## src/rtl/uart_rx_drain.sv

```systemverilog
// uart_rx_drain: drains received bytes from the UART core into a small
// show-ahead FIFO and presents them on a valid/ready stream.
//
// Ports:
//   CLK, RESET       clock, asynchronous active-high reset
//   RXRDY            UART byte-ready
//   DATA_OUT         UART receive byte, valid while RXRDY=1
//   PARITY_ERR       UART parity error for the byte on DATA_OUT
//   FRAMING_ERR      UART framing error for the byte on DATA_OUT
//   OVERFLOW         UART overflow indication
//   CSN, OEN         active-low UART select / read strobe (registered)
//   m_valid          stream head valid
//   m_ready          consumer accepts the head
//   m_data           head byte
//   m_perr, m_ferr   head byte error flags
//   clr_stat         clears drop_cnt and ovf_seen
//   drop_cnt         saturating count of discarded bytes
//   ovf_seen         sticky overflow flag
//
// Parameters:
//   DEPTH            FIFO entries, power of two 2..16
//   DROP_ERR         1 = discard bytes with parity/framing error

module uart_rx_drain #(
    parameter int DEPTH    = 4,
    parameter bit DROP_ERR = 1'b0
) (
    input  logic       CLK,
    input  logic       RESET,
    input  logic       RXRDY,
    input  logic [7:0] DATA_OUT,
    input  logic       PARITY_ERR,
    input  logic       FRAMING_ERR,
    input  logic       OVERFLOW,
    output logic       CSN,
    output logic       OEN,
    output logic       m_valid,
    input  logic       m_ready,
    output logic [7:0] m_data,
    output logic       m_perr,
    output logic       m_ferr,
    input  logic       clr_stat,
    output logic [7:0] drop_cnt,
    output logic       ovf_seen
);

    localparam int AW = $clog2(DEPTH);
    localparam logic [AW:0]   FULL    = (AW+1)'(DEPTH);
    localparam logic [AW:0]   CNT_ONE = (AW+1)'(1);
    localparam logic [AW-1:0] PTR_ONE = AW'(1);

    typedef enum logic [1:0] {
        IDLE,
        READ,
        GUARD
    } state_t;

    state_t      state;
    logic [1:0]  gcnt;

    logic [AW:0]   count;
    logic [AW-1:0] wr_ptr;
    logic [AW-1:0] rd_ptr;
    logic [AW-1:0] rd_nxt;
    logic [9:0]    mem [DEPTH];
    logic [9:0]    head;
    logic [9:0]    wdata;

    logic cap;
    logic err;
    logic drop;
    logic push;
    logic pop;

    // The byte is taken at the edge that ends READ; DATA_OUT and the error
    // flags are still driven by the UART at that edge.
    always_comb begin
        cap    = (state == READ);
        err    = PARITY_ERR | FRAMING_ERR;
        drop   = cap & DROP_ERR & err;
        push   = cap & ~drop;
        m_valid = (count != '0);
        pop    = m_valid & m_ready;
        wdata  = {FRAMING_ERR, PARITY_ERR, DATA_OUT};
        rd_nxt = rd_ptr + PTR_ONE;
    end

    // Read sequencer. GUARD spans the UART's RXRDY clear latency so the
    // stale RXRDY after a read never starts a second read of the same byte.
    always_ff @(posedge CLK or posedge RESET) begin
        if (RESET) begin
            state <= IDLE;
            gcnt  <= 2'd0;
            CSN   <= 1'b1;
            OEN   <= 1'b1;
        end else begin
            case (state)
                IDLE: begin
                    if (RXRDY && (count < FULL)) begin
                        state <= READ;
                        CSN   <= 1'b0;
                        OEN   <= 1'b0;
                    end
                end
                READ: begin
                    state <= GUARD;
                    gcnt  <= 2'd0;
                    CSN   <= 1'b1;
                    OEN   <= 1'b1;
                end
                GUARD: begin
                    if (gcnt == 2'd2) begin
                        state <= IDLE;
                        gcnt  <= 2'd0;
                    end else begin
                        gcnt <= gcnt + 2'd1;
                    end
                end
                default: begin
                    state <= IDLE;
                    gcnt  <= 2'd0;
                    CSN   <= 1'b1;
                    OEN   <= 1'b1;
                end
            endcase
        end
    end

    // Storage needs no reset: only slots between rd_ptr and wr_ptr are read.
    always_ff @(posedge CLK) begin
        if (push) begin
            mem[wr_ptr] <= wdata;
        end
    end

    // Pointers, count and a registered copy of the head entry. The head
    // register keeps the last head while empty instead of exposing an
    // unrelated storage slot.
    always_ff @(posedge CLK or posedge RESET) begin
        if (RESET) begin
            wr_ptr <= '0;
            rd_ptr <= '0;
            count  <= '0;
            head   <= '0;
        end else begin
            if (push) begin
                wr_ptr <= wr_ptr + PTR_ONE;
            end
            if (pop) begin
                rd_ptr <= rd_nxt;
            end
            case ({push, pop})
                2'b10:   count <= count + CNT_ONE;
                2'b01:   count <= count - CNT_ONE;
                default: count <= count;
            endcase
            if (push && ((count == '0) || (pop && (count == CNT_ONE)))) begin
                head <= wdata;
            end else if (pop && (count > CNT_ONE)) begin
                head <= mem[rd_nxt];
            end
        end
    end

    assign m_data = head[7:0];
    assign m_perr = head[8];
    assign m_ferr = head[9];

    // Status: overflow set beats clear; counter clear beats increment.
    always_ff @(posedge CLK or posedge RESET) begin
        if (RESET) begin
            ovf_seen <= 1'b0;
            drop_cnt <= 8'h00;
        end else begin
            if (OVERFLOW) begin
                ovf_seen <= 1'b1;
            end else if (clr_stat) begin
                ovf_seen <= 1'b0;
            end
            if (clr_stat) begin
                drop_cnt <= 8'h00;
            end else if (drop && (drop_cnt != 8'hFF)) begin
                drop_cnt <= drop_cnt + 8'd1;
            end
        end
    end

endmodule
```

## config.mk

```make
export PLATFORM = asap7
export DESIGN_NAME = uart_rx_drain
export DESIGN_NICKNAME = d
export VERILOG_FILES = /design/src/rtl/uart_rx_drain.sv
export SDC_FILE = /design/constraint.sdc
export NUM_CORES = 1
export LEC_CHECK = 0
export BUFFER_PORTS_ARGS = -buffer_cell BUFx3_ASAP7_75t_R
export CAP_MARGIN = 20
export CORE_MARGIN = 0.75
export CORE_UTILIZATION = 30
export CORNER = TC
export DETAILED_ROUTE_END_ITERATION = 8
export PLACE_DENSITY = 0.55
export SLEW_MARGIN = 20
export SYNTH_ARGS = -nofsm -noshare
export SYNTH_HDL_FRONTEND = slang
export SYNTH_SLANG_ARGS = --single-unit
```

## constraint.sdc

```tcl
# times in ps, capacitances in fF
create_clock -name CLK -period 420 [get_ports CLK]
set_clock_uncertainty 15 [all_clocks]
set_input_delay 63 -clock CLK [delete_from_list [all_inputs] [get_ports CLK]]
set_output_delay 63 -clock CLK [all_outputs]
set_load 0.5 [all_outputs]
```

; Yosys cells after proc, flatten, opt, wreduce, memory -nomap -nowiden
; Memories as Yosys holds them, arrays and structs flattened.
; Cells that the tools add are included.
[totals]
regBits = 31
memories = 1
ram_bits = 40
word_cells = 55
[memory_table]
columns = memory, words, width, rd, rd_ports_with_merged_regs, wr, line
row1 = mem, 4, 10, 1, 0, 1, 65  ; logic [9:0] mem [DEPTH];
[op_classes]
magnitude_cmp = 2
n_reduce_logical = 13
n_addsub = 5
eq_ne = 8
n_bitwise = 2
muxes = 15
[ops]
columns = cell, count
row1 = $mux 10, 2
row2 = $mux 8, 1
row3 = $add 2x1->2 const B, 3
row4 = $eq 2x2->1 const B, 3
row5 = $mux 2, 3
row6 = $pmux 2 s3, 1
row7 = $pmux 3 s2, 1
row8 = $reduce_bool 2->1, 3
row9 = $mux 1, 5
row10 = $eq 2x1->1 const B, 2
row11 = $logic_and 1x1->1, 4
row12 = $ne 2x2->1 const B, 2
row13 = $pmux 2 s2, 1
row14 = $reduce_and 2->1, 2
row15 = $add 3x1->3 const B, 1
row16 = $eq 3x1->1 const B, 1
row17 = $gt 3x1->1 const B, 1
row18 = $logic_not 3->1, 1
row19 = $lt 3x3->1 const B, 1
row20 = $reduce_bool 3->1, 1
row21 = $sub 3x1->3 const B, 1
row22 = $logic_not 2->1, 1
row23 = $pmux 1 s2, 1
row24 = $and 1x1->1, 1
row25 = other kinds (2), 2

; Depth between registers and ports, before layout
; Gate-level depths: netlist of the first run.
[depth]
depth_word = 6
mapped_depth = 6
ltp_nobuf = 4

; Worst setup path after synthesis of the first run
; No wires, ideal clock.
[synth_path]
path_kind = flip-flop to flip-flop
start = reg count[0]
end = reg head[6]
t_arrival_ps = 206.3
setup_ps = 20.5
n_path_buf = 1
period_less_slack_ps = 241.7
stages_incl_launch_ff = 5
setup_slack_ps = 178.3
cell_sequence = DFFASRHQNx1 OR2x6 AND5x2 BUFx4f AO221x2
[synth_between]
elab_chain_cells = 6
elab_cells_between_ends = 11
[synth_rtl]
columns = item, line
row1 = "start, declared", 61  ; logic [AW:0] count;
row2 = "start signal, assigned", 153  ; 2'b10: count <= count + CNT_ONE;
row3 = "start signal, assigned", 154  ; 2'b01: count <= count - CNT_ONE;
row4 = "start signal, assigned", 155  ; default: count <= count;
row5 = $reduce_bool 3->1, 82  ; m_valid = (count != '0);
row6 = $and 1x1->1, 83  ; pop = m_valid & m_ready;
row7 = $logic_and 1x1->1, 157  ; if (push && ((count == '0) || (pop && (count == CNT_ONE)))) begin
row8 = $logic_or 1x1->1, 157
row9 = $logic_and 1x1->1, 157
row10 = $mux 10 / $reduce_bool 2->1 (equally long branches), n/a
row11 = "end signal, assigned", 158  ; head <= wdata;
row12 = "end signal, assigned", 160  ; head <= mem[rd_nxt];
row13 = "end, declared", 66  ; logic [9:0] head;
; Several ways; a longest one is shown, not always the timed one.
; A chain may end at the register's enable or synchronous reset.

; Worst setup path after layout of the first run
[layout_path]
start = reg state[1]
end = mem mem[1][2]
[layout_between]
elab_chain_cells = 3
[layout_rtl]
columns = item, line
row1 = "start, declared", 58  ; state_t state;
row2 = "start signal, assigned", 92  ; state <= IDLE;
row3 = "start signal, assigned", 100  ; state <= READ;
row4 = "start signal, assigned", 106  ; state <= GUARD;
row5 = $eq 2x1->1, 78  ; cap = (state == READ);
row6 = $mux 1, 131  ; if (push) begin
row7 = $mux 1 (not written as such), 132  ; mem[wr_ptr] <= wdata;
row8 = "end, declared", 65
; Every way passes these cells.

==> results.py, run 1 <==
metrics = {
    "outcome": {
        "outcome": "finished clean",
    },
    "cells_and_area": {
        "fin_nets": 381,
        "seqCellArea_um2": 20.38,
        "area_delta_synth_final_pct": 11.83,
        "layout-drive-gt1-share_pct": 35.14,
        "multi_input_area_um2": 18.91,
        "diodes": 0,
        "fill_cells": 705,
    },
    "timing": {
        "maxSlewHeadroom_pct": 41.15,
        "period_share_pct": 76.10,
        "finalHoldViolCount": 0,
        "period_needed_ps": 319.6,
        "setup_viol": 0,
        "slew_violations": 0,
        "tightest_slew_ps": 188.3,
        "fin_setup_tns_ps": 0,
        "grt_setup_unrepaired": "false",
        "max_freq_mhz": 3129,
        "whs_ps": 5.482,
    },
    "global_routing": {
        "grt_max_degree": 41,
        "grt_usage_pct": 5.342,
        "gr-total-overflow": 0,
        "grt_pass1_wl_um": 1274,
        "grt_pass1_vias": 2624,
    },
    "synthesis": {
        "synthTopCellsByCount": "52 x NAND2x1, 42 x INVx1, 42 x OA21x2, 40 x DFFHQNx1",
        "syn-cell-area_um2": 44.60,
        "ys_types": 32,
        "yosysSeqAreaShare_pct": 45.70,
        "yosys_most_used_dff": "DFFHQNx1",
        "async_flop_share_pct": 36.51,
        "synth.top_cell.area_share_pct": 26.15,
        "synth_seq_cells": 63,
        "yosysMostFrequentCell": "NAND2x1",
        "netlist_instances": 322,
        "syn_avg_cell_area_um2": 0.1385,
        "yosysTopAreaCell": "DFFHQNx1",
        "synth_warnings": 1,
        "netlist_top_cells_area": "DFFHQNx1 26%, DFFASRHQNx1 20%, NAND2x1 10%",
    },
    "worst_setup_path": {
        "startpoint_type": "flop",
        "cp_slowest_cell": "OR4x1",
        "arrival_ps": 354,
        "slowest_delay_ps": 106,
        "critPathBufInv": 1,
        "endpoint_kind": "flop",
        "path_class": "reg2reg",
        "critical-path-top-delay-family": "simple AND/OR/NAND/NOR gates",
        "required_ps": 454,
        "r2r_slack_ps": 100,
        "crit_chain": "INVx2 > OR4x1 > NAND2x1 > OA21x2",
        "worst-path-max-fanout": 20,
    },
    "pwr": {
        "powerDensity_mw_per_mm2": 18270,
        "power.total_mw": 0.9115,
        "power_leakage_nw": 35.53,
        "irDropWorstVdd_mv": 2.995,
    },
    "clocking": {
        "cts.sinks": 63,
        "htreeDepth": 3,
        "cts_setup_buffers": 0,
        "clk_path_buf_depth": 2,
        "clkLatencyLatePin_ps": 61,
        "cts.reportedPaths.clkPinSlew_ps": 20,
        "cts_buffers": 9,
        "cts_tree": "done",
        "cts-root-buf": "BUFx4",
    },
    "route": {
        "firstDrtPassIters": 3,
        "m2Wirelength_um": 342,
        "wl_per_cell_um": 1.703,
        "num_vias": 2817,
        "wl_m3_um": 352,
        "via_per_inst": 6.151,
        "drc": 0,
        "first_iter_violations": 79,
        "wirelength_um": 780,
        "route.m4.wl_um": 55,
        "ant_nets": 0,
    },
    "floorplan": {
        "coreArea_um2": 144.3,
        "start_util_pct": 30.90,
        "core.rowCount": 44,
        "fp.dieW_um": 13.69,
        "io_pins": 38,
        "die_h_um": 13.69,
        "dieArea_um2": 187.5,
    },
    "place": {
        "finalWeightedCongestion": 0.5240,
        "io_buffers": 29,
        "dp.final_hpwl_um": 501.7,
    },
    "flow_run": {
        "maxCapViolCount": 0,
    },
    "min_path": {
        "hold_path_class": "in2reg",
    },
}
## power by group
group	switching, mW	internal, mW	total [mW]
Clock	0.0632	0.0744	0.138
Combinational	0.155	0.220	0.375
Sequential	0.0758	0.323	0.398
## worst reg2reg max path, stage by stage, from the launching register on
cell	delay, ps
DFFASRHQNx1	91
INVx2	29
OR4x1	106
NAND2x1	41
OA21x2	27
## stage by stage
stage               area (µm²)  util, %  cells  worst slack (ps)
floorplan                45.87        -    351             178.3
global placement         47.98    33.24    441             106.0
detailed placement       47.98    33.24    441             97.95
CTS                      49.81    34.51    457             102.4
global route             49.88    34.56    458             86.23
finish                   49.88    34.56    458             100.4
## routing by layer
metal | share of wire (%) | global-route usage [%] | vias up
M3 | 45 | 9.601 | 122
M5 | 3.7 | 2.120 | 0
M6 | 0 | 0 | 0
M7 | 0 | 0 | -
M1 | - | - | 1108
M4 | 7.1 | 1.838 | 28
M2 | 44 | 12.70 | 1559
## state kept, by name, indices dropped and copies added (netlist names)
| name | count |
|---|---|
| rd_ptr | 2 |
| ovf_seen | 1 |
| head | 10 |
| state | 2 |
| count | 3 |
| wr_ptr | 2 |
| OEN | 1 |
| gcnt | 2 |
| mem | 40 |
## cell usage in the layout, fill, tap and decap left out, drive strengths merged, types with 5 or more instances in the layout
master / count
NAND2: 52
INV: 45
AND3: 7
OA21: 42
XNOR2: 5
DFFASRHQN: 23
NOR2: 13
TIELO: 8
BUF: 48
AO21: 13
OA211: 23
AO221: 11
DFFHQN: 40
TIEHI: 23
## logic make-up (layout without fill, tap and decap cells)
kind of cell | after synthesis | after routing | synth area share (%)
AND/OR/NAND/NOR | 85 | 85 | 17.65
XOR/XNOR | 6 | 6 | 2.158
flip-flops | 63 | 63 | 45.70
buffers and inverters | 74 | 93 | 11.70
other | 2 | 31 | 0.1961
AO/OA/AOI/OAI | 92 | 92 | 22.59
## what timing repair did
item | 4_1_cts | 5_1_grt
hold endpoints to repair | 0 | 1
hold buffers | 0 | 1
gates resized for setup | 0 | 0
## area by class of cell
class / instances / share of cell area, %
tap: 88 / 5.145
clock inverter: 1 / 0.1462
sequential: 63 / 40.87
timing repair buffer: 33 / 5.759
inverter: 44 / 3.946
tie: 31 / 2.719
multi-input combinational: 183 / 37.91
clock buffer: 15 / 3.508
## path summary, 6_finish.rpt
path / from / endpoint / depth (start not counted)
worst max-delay path: state[1]$_DFFE_PP0P_ / mem[1][2]$_DFFE_PP_ / 4
worst min-delay path: RXRDY / state[0]$_DFFE_PP0P_ / 2
worst max register to register: state[1]$_DFFE_PP0P_ / mem[1][2]$_DFFE_PP_ / 4
worst min register to register: OEN$_DFFE_PP1P_ / OEN$_DFFE_PP1P_ / 1
max in group asynchronous: RESET / head[9]$_DFFE_PP0P_ / 3
min in group asynchronous: RESET / head[7]$_DFFE_PP0P_ / 2
(Power assumes the default switching activity.)
==> run 2: changes to the inputs <==
- ABC_AREA: unset -> 1
- PLACE_DENSITY: 0.55 -> 0.57
- clock period: 420 -> 280 ps (I/O delays scaled with it)
==> run 2 against run 1 <==
  * Global-route usage down 0.17 points
  * Power up 72%
  * Routed wire length up 9.4%
  * Sequential share of layout area down 6.8 points
  * First-iteration DRC count down 14%
  * Combinational power up 110%
  * Die area up 14%
  * Via count up 9.3%
  * Final area up 20%
  * Critical path depth down 1
  * Highest routed layer unchanged
==> results.py, run 2 <==
metrics = {
    "clocking": {
        "cts_tree": "done",
        "clk_path_buf_depth": 2,
        "cts.reportedPaths.clkPinSlew_ps": 20,
        "cts_resized": 0,
        "cts-root-buf": "BUFx4",
        "htreeDepth": 3,
        "cts.sinks": 63,
        "clkLatencyLatePin_ps": 61,
        "cts_buffers": 9,
    },
    "worst_setup_path": {
        "startpoint_type": "flop",
        "path_class": "reg2out",
        "arrival_ps": 215,
        "r2r_slack_ps": 21,
        "endpoint_kind": "output pin",
        "rr_startpoint": "state[1]$_DFFE_PP0P_",
        "required_ps": 223,
        "reg2reg_depth": 7,
        "worst-path-max-fanout": 4,
        "r2r_end": "head[3]$_DFFE_PP0P_",
    },
    "min_path": {
        "holdCritStartpoint": "m_ready",
        "hold_path_class": "in2reg",
        "hold_end": "rd_ptr[1]$_DFFE_PP0P_",
        "worstHoldPathCells": 3,
    },
    "global_routing": {
        "grt_pass1_vias": 2919,
        "grt_max_degree": 21,
        "grt_pass1_wl_um": 1390,
        "grt_usage_pct": 5.175,
        "gr-total-overflow": 0,
    },
    "synthesis": {
        "synthTopCellsByCount": "85 x NOR2x1, 44 x INVx1, 40 x DFFHQNx1, 39 x NAND3x1, 30 x AO21x2",
        "ys_types": 31,
        "syn_avg_cell_area_um2": 0.1365,
        "synth_seq_cells": 63,
        "async_flop_share_pct": 36.51,
        "yosysTopAreaCell": "DFFHQNx1",
        "yosysSeqAreaShare_pct": 39.29,
        "synth.top_cell.area_share_pct": 22.48,
        "netlist_top_cells_area": "DFFHQNx1 22%, DFFASRHQNx1 17%, NOR2x1 14%",
        "yosys_most_used_dff": "DFFHQNx1",
        "netlist_instances": 380,
        "synth_warnings": 1,
        "yosysMostFrequentCell": "NOR2x1",
        "syn-cell-area_um2": 51.88,
    },
    "pwr": {
        "power.share.clock_pct": 14.6,
        "powerDensity_mw_per_mm2": 26220,
        "power_leakage_nw": 43.24,
        "irDropWorstVdd_mv": 6.136,
        "seqPwrFrac_pct": 35.9,
        "swShare_pct": 38.74,
        "p_sw_mw": 0.6083,
        "intPower_mw": 0.9620,
        "combPwrFrac_pct": 49.5,
    },
    "flow_run": {
        "maxCapViolCount": 0,
    },
    "cells_and_area": {
        "diodes": 0,
        "largest_reg_flops": 40,
        "top_register": "mem",
        "layout-drive-gt1-share_pct": 28.51,
        "fin_nets": 468,
        "final_common_cell": "NOR2x1",
        "fill_cells": 810,
        "area_delta_synth_final_pct": 15.46,
        "top_regs": "mem x40, head x10, count x3",
        "final_cell_mix": "85 x NOR2x1, 44 x INVx1, 43 x BUFx3",
        "post-route-util_pct": 35.22,
    },
    "timing": {
        "fin_setup_tns_ps": 0,
        "period_needed_ps": 272.1,
        "finalHoldViolCount": 0,
        "grt_setup_unrepaired": "false",
        "setup_viol": 0,
        "maxSlewHeadroom_pct": 63.68,
        "period_share_pct": 97.16,
        "tightest_slew_ps": 116.2,
        "slew_violations": 0,
        "max_freq_mhz": 3676,
    },
    "route": {
        "first_iter_violations": 68,
        "wirelength_um": 853,
        "drc": 0,
        "ant_nets": 0,
        "wl_per_cell_um": 1.545,
        "num_vias": 3079,
        "firstDrtPassIters": 3,
        "via_per_inst": 5.578,
    },
    "floorplan": {
        "die_h_um": 14.65,
        "coreArea_um2": 170.1,
        "start_util_pct": 30.50,
        "fp.dieW_um": 14.65,
        "core.rowCount": 48,
        "dieArea_um2": 214.6,
        "io_pins": 38,
    },
    "place": {
        "io_buffers": 29,
        "finalWeightedCongestion": 0.5186,
        "dp.final_hpwl_um": 638.2,
    },
    "outcome": {
        "outcome": "finished clean",
    },
}
-- run 2: kinds of logic after synthesis --
logic type,after synthesis,synth area share [%]
xor gates and xnor gates,6,1.855
DFF,63,39.29
other,2,0.1686
buffers and inverters,80,11.27
and+or+nand+nor,165,34.77
AOI/OAI and AO/OA,64,12.65
-- run 2: timing repair --
item / CTS / global route
hold endpoints to repair: 64 / 1
setup buffers: 0 / 1
endpoints found under the setup margin: 0 / 1
hold buffers: 16 / 1
-- run 2: power groups by stage --
stage | Combinational [mW] | Clock [mW] | Sequential [mW]
2_1_floorplan | 0.713 | 0 | 0.561
3_3_place_gp | 0.769 | 0 | 0.576
3_5_place_dp | 0.776 | 0 | 0.576
4_1_cts | 0.783 | 0.233 | 0.566
5_1_grt | 0.821 | 0.242 | 0.572
6_report | 0.777 | 0.229 | 0.565
-- run 2: how the worst max path moves through the flow --
stage                          from                    to  slack (ps)  depth (start not counted)
2_1_floorplan  state[0]$_DFFE_PP0P_  count[0]$_DFFE_PP0P_          38                          6
3_3_place_gp   state[1]$_DFFE_PP0P_   head[0]$_DFFE_PP0P_          23                          7
3_5_place_dp   state[1]$_DFFE_PP0P_   head[3]$_DFFE_PP0P_          18                          7
4_1_cts        count[1]$_DFFE_PP0P_               m_valid           5                          3
5_1_grt        count[1]$_DFFE_PP0P_               m_valid         0.2                          3
6_report       count[1]$_DFFE_PP0P_               m_valid           8                          3
-- run 2: layout make-up --
cell class	count	area, µm²	share of cell area (%)
Multi-Input combinational cell	235	25.56	42.67
Sequential cell	63	20.38	34.03
Timing Repair Buffer	64	5.584	9.323
Tap cell	96	2.799	4.674
Inverter	48	2.187	3.651
Clock buffer	14	1.954	3.262
Tie cell	31	1.356	2.264
Clock inverter	1	0.07290	0.1217
-- run 2: stage by stage --
| step | hold WS (ps) | setup WS (ps) | instance area [µm²] | power (mW) | instances |
|---|---|---|---|---|---|
| 3_3_place_gp | 43.08 | 23.40 | 56.54 | 1.346 | 519 |
| 2_1_floorplan | 32.43 | 38.49 | 53.14 | 1.274 | 409 |
| 4_1_cts | 1.369 | 5.039 | 59.73 | 1.583 | 550 |
| 6_report | 2.963 | 7.946 | 59.89 | 1.570 | 552 |
| 3_5_place_dp | 43.50 | 17.88 | 56.54 | 1.352 | 519 |
| 5_1_grt | 1.264 | 0.1946 | 59.89 | 1.635 | 552 |
-- run 2: critical path, cell delays in order, from the launching register on --
cell         delay (ps)
DFFASRHQNx1          77
BUFx3                35
NAND3x2              22
BUFx3                21
-- run 2: routing by layer --
metal | track usage, % | vias up | wire [µm]
M6 | 0 | 0 | 0
M1 | - | 1286 | -
M7 | 0 | - | 0
M2 | 12.48 | 1671 | 399
M3 | 9.397 | 93 | 380
M4 | 1.477 | 29 | 44
M5 | 2.087 | 0 | 28
==> run 3: changes to the inputs <==
- ABC_AREA: 1 -> unset
==> run 3 against run 2 <==
  * Non-clock buffer count up 1
  * Worst setup slack better by 4.5 ps
  * Global-route usage up 0.45 points
  * Cell count down 11%
  * Critical path type unchanged
  * Largest cell class is now sequential cells
  * Largest power group unchanged
  * Highest routed layer unchanged
==> results.py, run 3 (synthesis gave the netlist of run 1 again) <==
metrics = {
    "worst_setup_path": {
        "cp_slowest_cell": "DFFASRHQNx1",
        "required_ps": 223,
        "rr_startpoint": "count[0]$_DFFE_PP0P_",
        "arrival_ps": 211,
        "startpoint_type": "flop",
        "r2r_slack_ps": 24,
        "r2r_end": "head[6]$_DFFE_PP0P_",
        "path_class": "reg2out",
        "slowest_delay_ps": 66,
        "reg2reg_depth": 5,
        "worst-path-max-fanout": 5,
        "endpoint_kind": "output pin",
        "crit_chain": "BUFx6f > AND3x2 > INVx1 > BUFx3",
    },
    "cells_and_area": {
        "postLayoutCellArea_um2": 52.95,
        "final_common_cell": "NAND2x1",
        "layout-drive-gt1-share_pct": 40.55,
        "top_regs": "mem x40, head x10, count x3",
        "diodes": 0,
        "top_register": "mem",
        "area_delta_synth_final_pct": 18.73,
        "final_cells": 490,
        "fin_nets": 413,
        "final_cell_mix": "52 x NAND2x1, 44 x BUFx3, 42 x INVx1, 42 x OA21x2, 40 x DFFHQNx1",
        "largest_reg_flops": 40,
    },
    "timing": {
        "slew_violations": 0,
        "fin_setup_tns_ps": 0,
        "max_freq_mhz": 3737,
        "finalHoldViolCount": 0,
        "grt_setup_unrepaired": "false",
        "period_needed_ps": 267.6,
        "tightest_slew_ps": 117.9,
        "maxSlewHeadroom_pct": 63.16,
        "setup_viol": 0,
        "period_share_pct": 95.56,
    },
    "clocking": {
        "cts_buffers": 9,
        "clk_path_buf_depth": 2,
        "cts.reportedPaths.clkPinSlew_ps": 20,
        "cts.sinks": 63,
        "cts_tree": "done",
        "htreeDepth": 3,
        "cts-root-buf": "BUFx4",
        "clkLatencyLatePin_ps": 62,
    },
    "floorplan": {
        "die_h_um": 13.69,
        "coreArea_um2": 144.3,
        "io_pins": 38,
        "fp.dieW_um": 13.69,
        "core.rowCount": 44,
        "start_util_pct": 30.90,
        "dieArea_um2": 187.5,
    },
    "place": {
        "finalWeightedCongestion": 0.5353,
        "io_buffers": 29,
        "place_area_um2": 49.18,
        "dp.cells": 452,
        "dp.final_hpwl_um": 557.6,
    },
    "global_routing": {
        "grt_usage_pct": 5.622,
        "grt_pass1_wl_um": 1340,
        "grt_pass1_vias": 2799,
        "gr-total-overflow": 0,
        "grt_max_degree": 27,
    },
    "route": {
        "ant_nets": 0,
        "first_iter_violations": 75,
        "via_per_inst": 6.061,
        "wirelength_um": 820,
        "drc": 0,
        "firstDrtPassIters": 4,
        "wl_per_cell_um": 1.673,
        "num_vias": 2970,
    },
    "min_path": {
        "worstHoldPathCells": 3,
        "holdCritStartpoint": "m_ready",
        "hold_end": "count[1]$_DFFE_PP0P_",
        "hold_path_class": "in2reg",
    },
    "outcome": {
        "outcome": "finished clean",
    },
    "pwr": {
        "powerDensity_mw_per_mm2": 27110,
        "power_leakage_nw": 40.39,
        "irDropWorstVdd_mv": 5.746,
    },
    "flow_run": {
        "maxCapViolCount": 0,
    },
}
-- run 3: changes by cell type in the layout (fill, tap and decap cells not counted), moves of 22 or more --
| cell | previous run | this run |
|---|---|---|
| NOR2x1 | 85 | 12 |
| OA21x2 | 0 | 42 |
| NAND3x1 | 39 | 0 |
| AO21x2 | 30 | 0 |
| NAND2x1 | 26 | 52 |
| OA211x2 | 1 | 23 |
-- run 3: layout make-up --
type / instances / area [µm²]
tie cells: 31 / 1.356
repair buffers: 65 / 5.745
clock buffers: 15 / 1.939
well taps: 88 / 2.566
fillers: 706 / 91.39
multi-input cells: 183 / 18.92
flip-flops and latches: 63 / 20.38
inverters: 44 / 1.968
clock inverters: 1 / 0.07290
-- run 3: repair_timing --
item	CTS	global route
hold buffers	16	0
setup buffers	2	4
resized for setup	0	2
endpoints found under the hold margin	63	0
endpoints found under the setup margin	1	1
-- run 3: how the worst max path moves through the flow --
stage | to | from | slack [ps] | cells past startpoint
2_1_floorplan | head[6]$_DFFE_PP0P_ | count[0]$_DFFE_PP0P_ | 38 | 4
4_1_cts | m_valid | count[1]$_DFFE_PP0P_ | 4 | 4
6_report | m_valid | count[1]$_DFFE_PP0P_ | 12 | 4
3_3_place_gp | head[6]$_DFFE_PP0P_ | state[1]$_DFFE_PP0P_ | 30 | 4
3_5_place_dp | head[6]$_DFFE_PP0P_ | state[1]$_DFFE_PP0P_ | 27 | 4
5_1_grt | m_valid | count[1]$_DFFE_PP0P_ | 0.9 | 4
-- run 3: layer usage --
layer  part of all wire [%]  wire length [µm]  up-vias  GRT usage (%)
M4                      7.0                57       31          1.609
M3                       45               370      126          10.30
M6                        0                 0        0              0
M2                       45               365     1641          13.52
M7                        0                 0        -              0
M1                        -                 -     1172              -
M5                      3.0                25        0          2.164
-- run 3: where the power goes --
group / internal (mW) / switching [mW] / leakage [nW]
sequential: 0.484 / 0.0958 / 13.0
combinational: 0.367 / 0.263 / 24.8
clock: 0.129 / 0.0958 / 2.58
total: 0.980 / 0.455 / 40.4
-- run 3: per-stage QoR --
stage	power [mW]	util (%)	hold WS (ps)	worst slack (ps)
detailed placement	1.201	34.07	48.01	26.96
global route	1.492	36.69	2.114	0.9454
finish	1.435	36.69	3.155	12.42
global placement	1.195	34.07	46.80	29.87
CTS	1.428	36.39	2.403	4.178
floorplan	1.136	-	32.43	38.26
-- run 3: worst max-delay path: cells and delay by family (launching register included) --
| family | cells | cell delay (ps) |
|---|---|---|
| buffers and inverters | 3 | 51 |
| DFF | 1 | 66 |
| and+or+nand+nor | 1 | 33 |
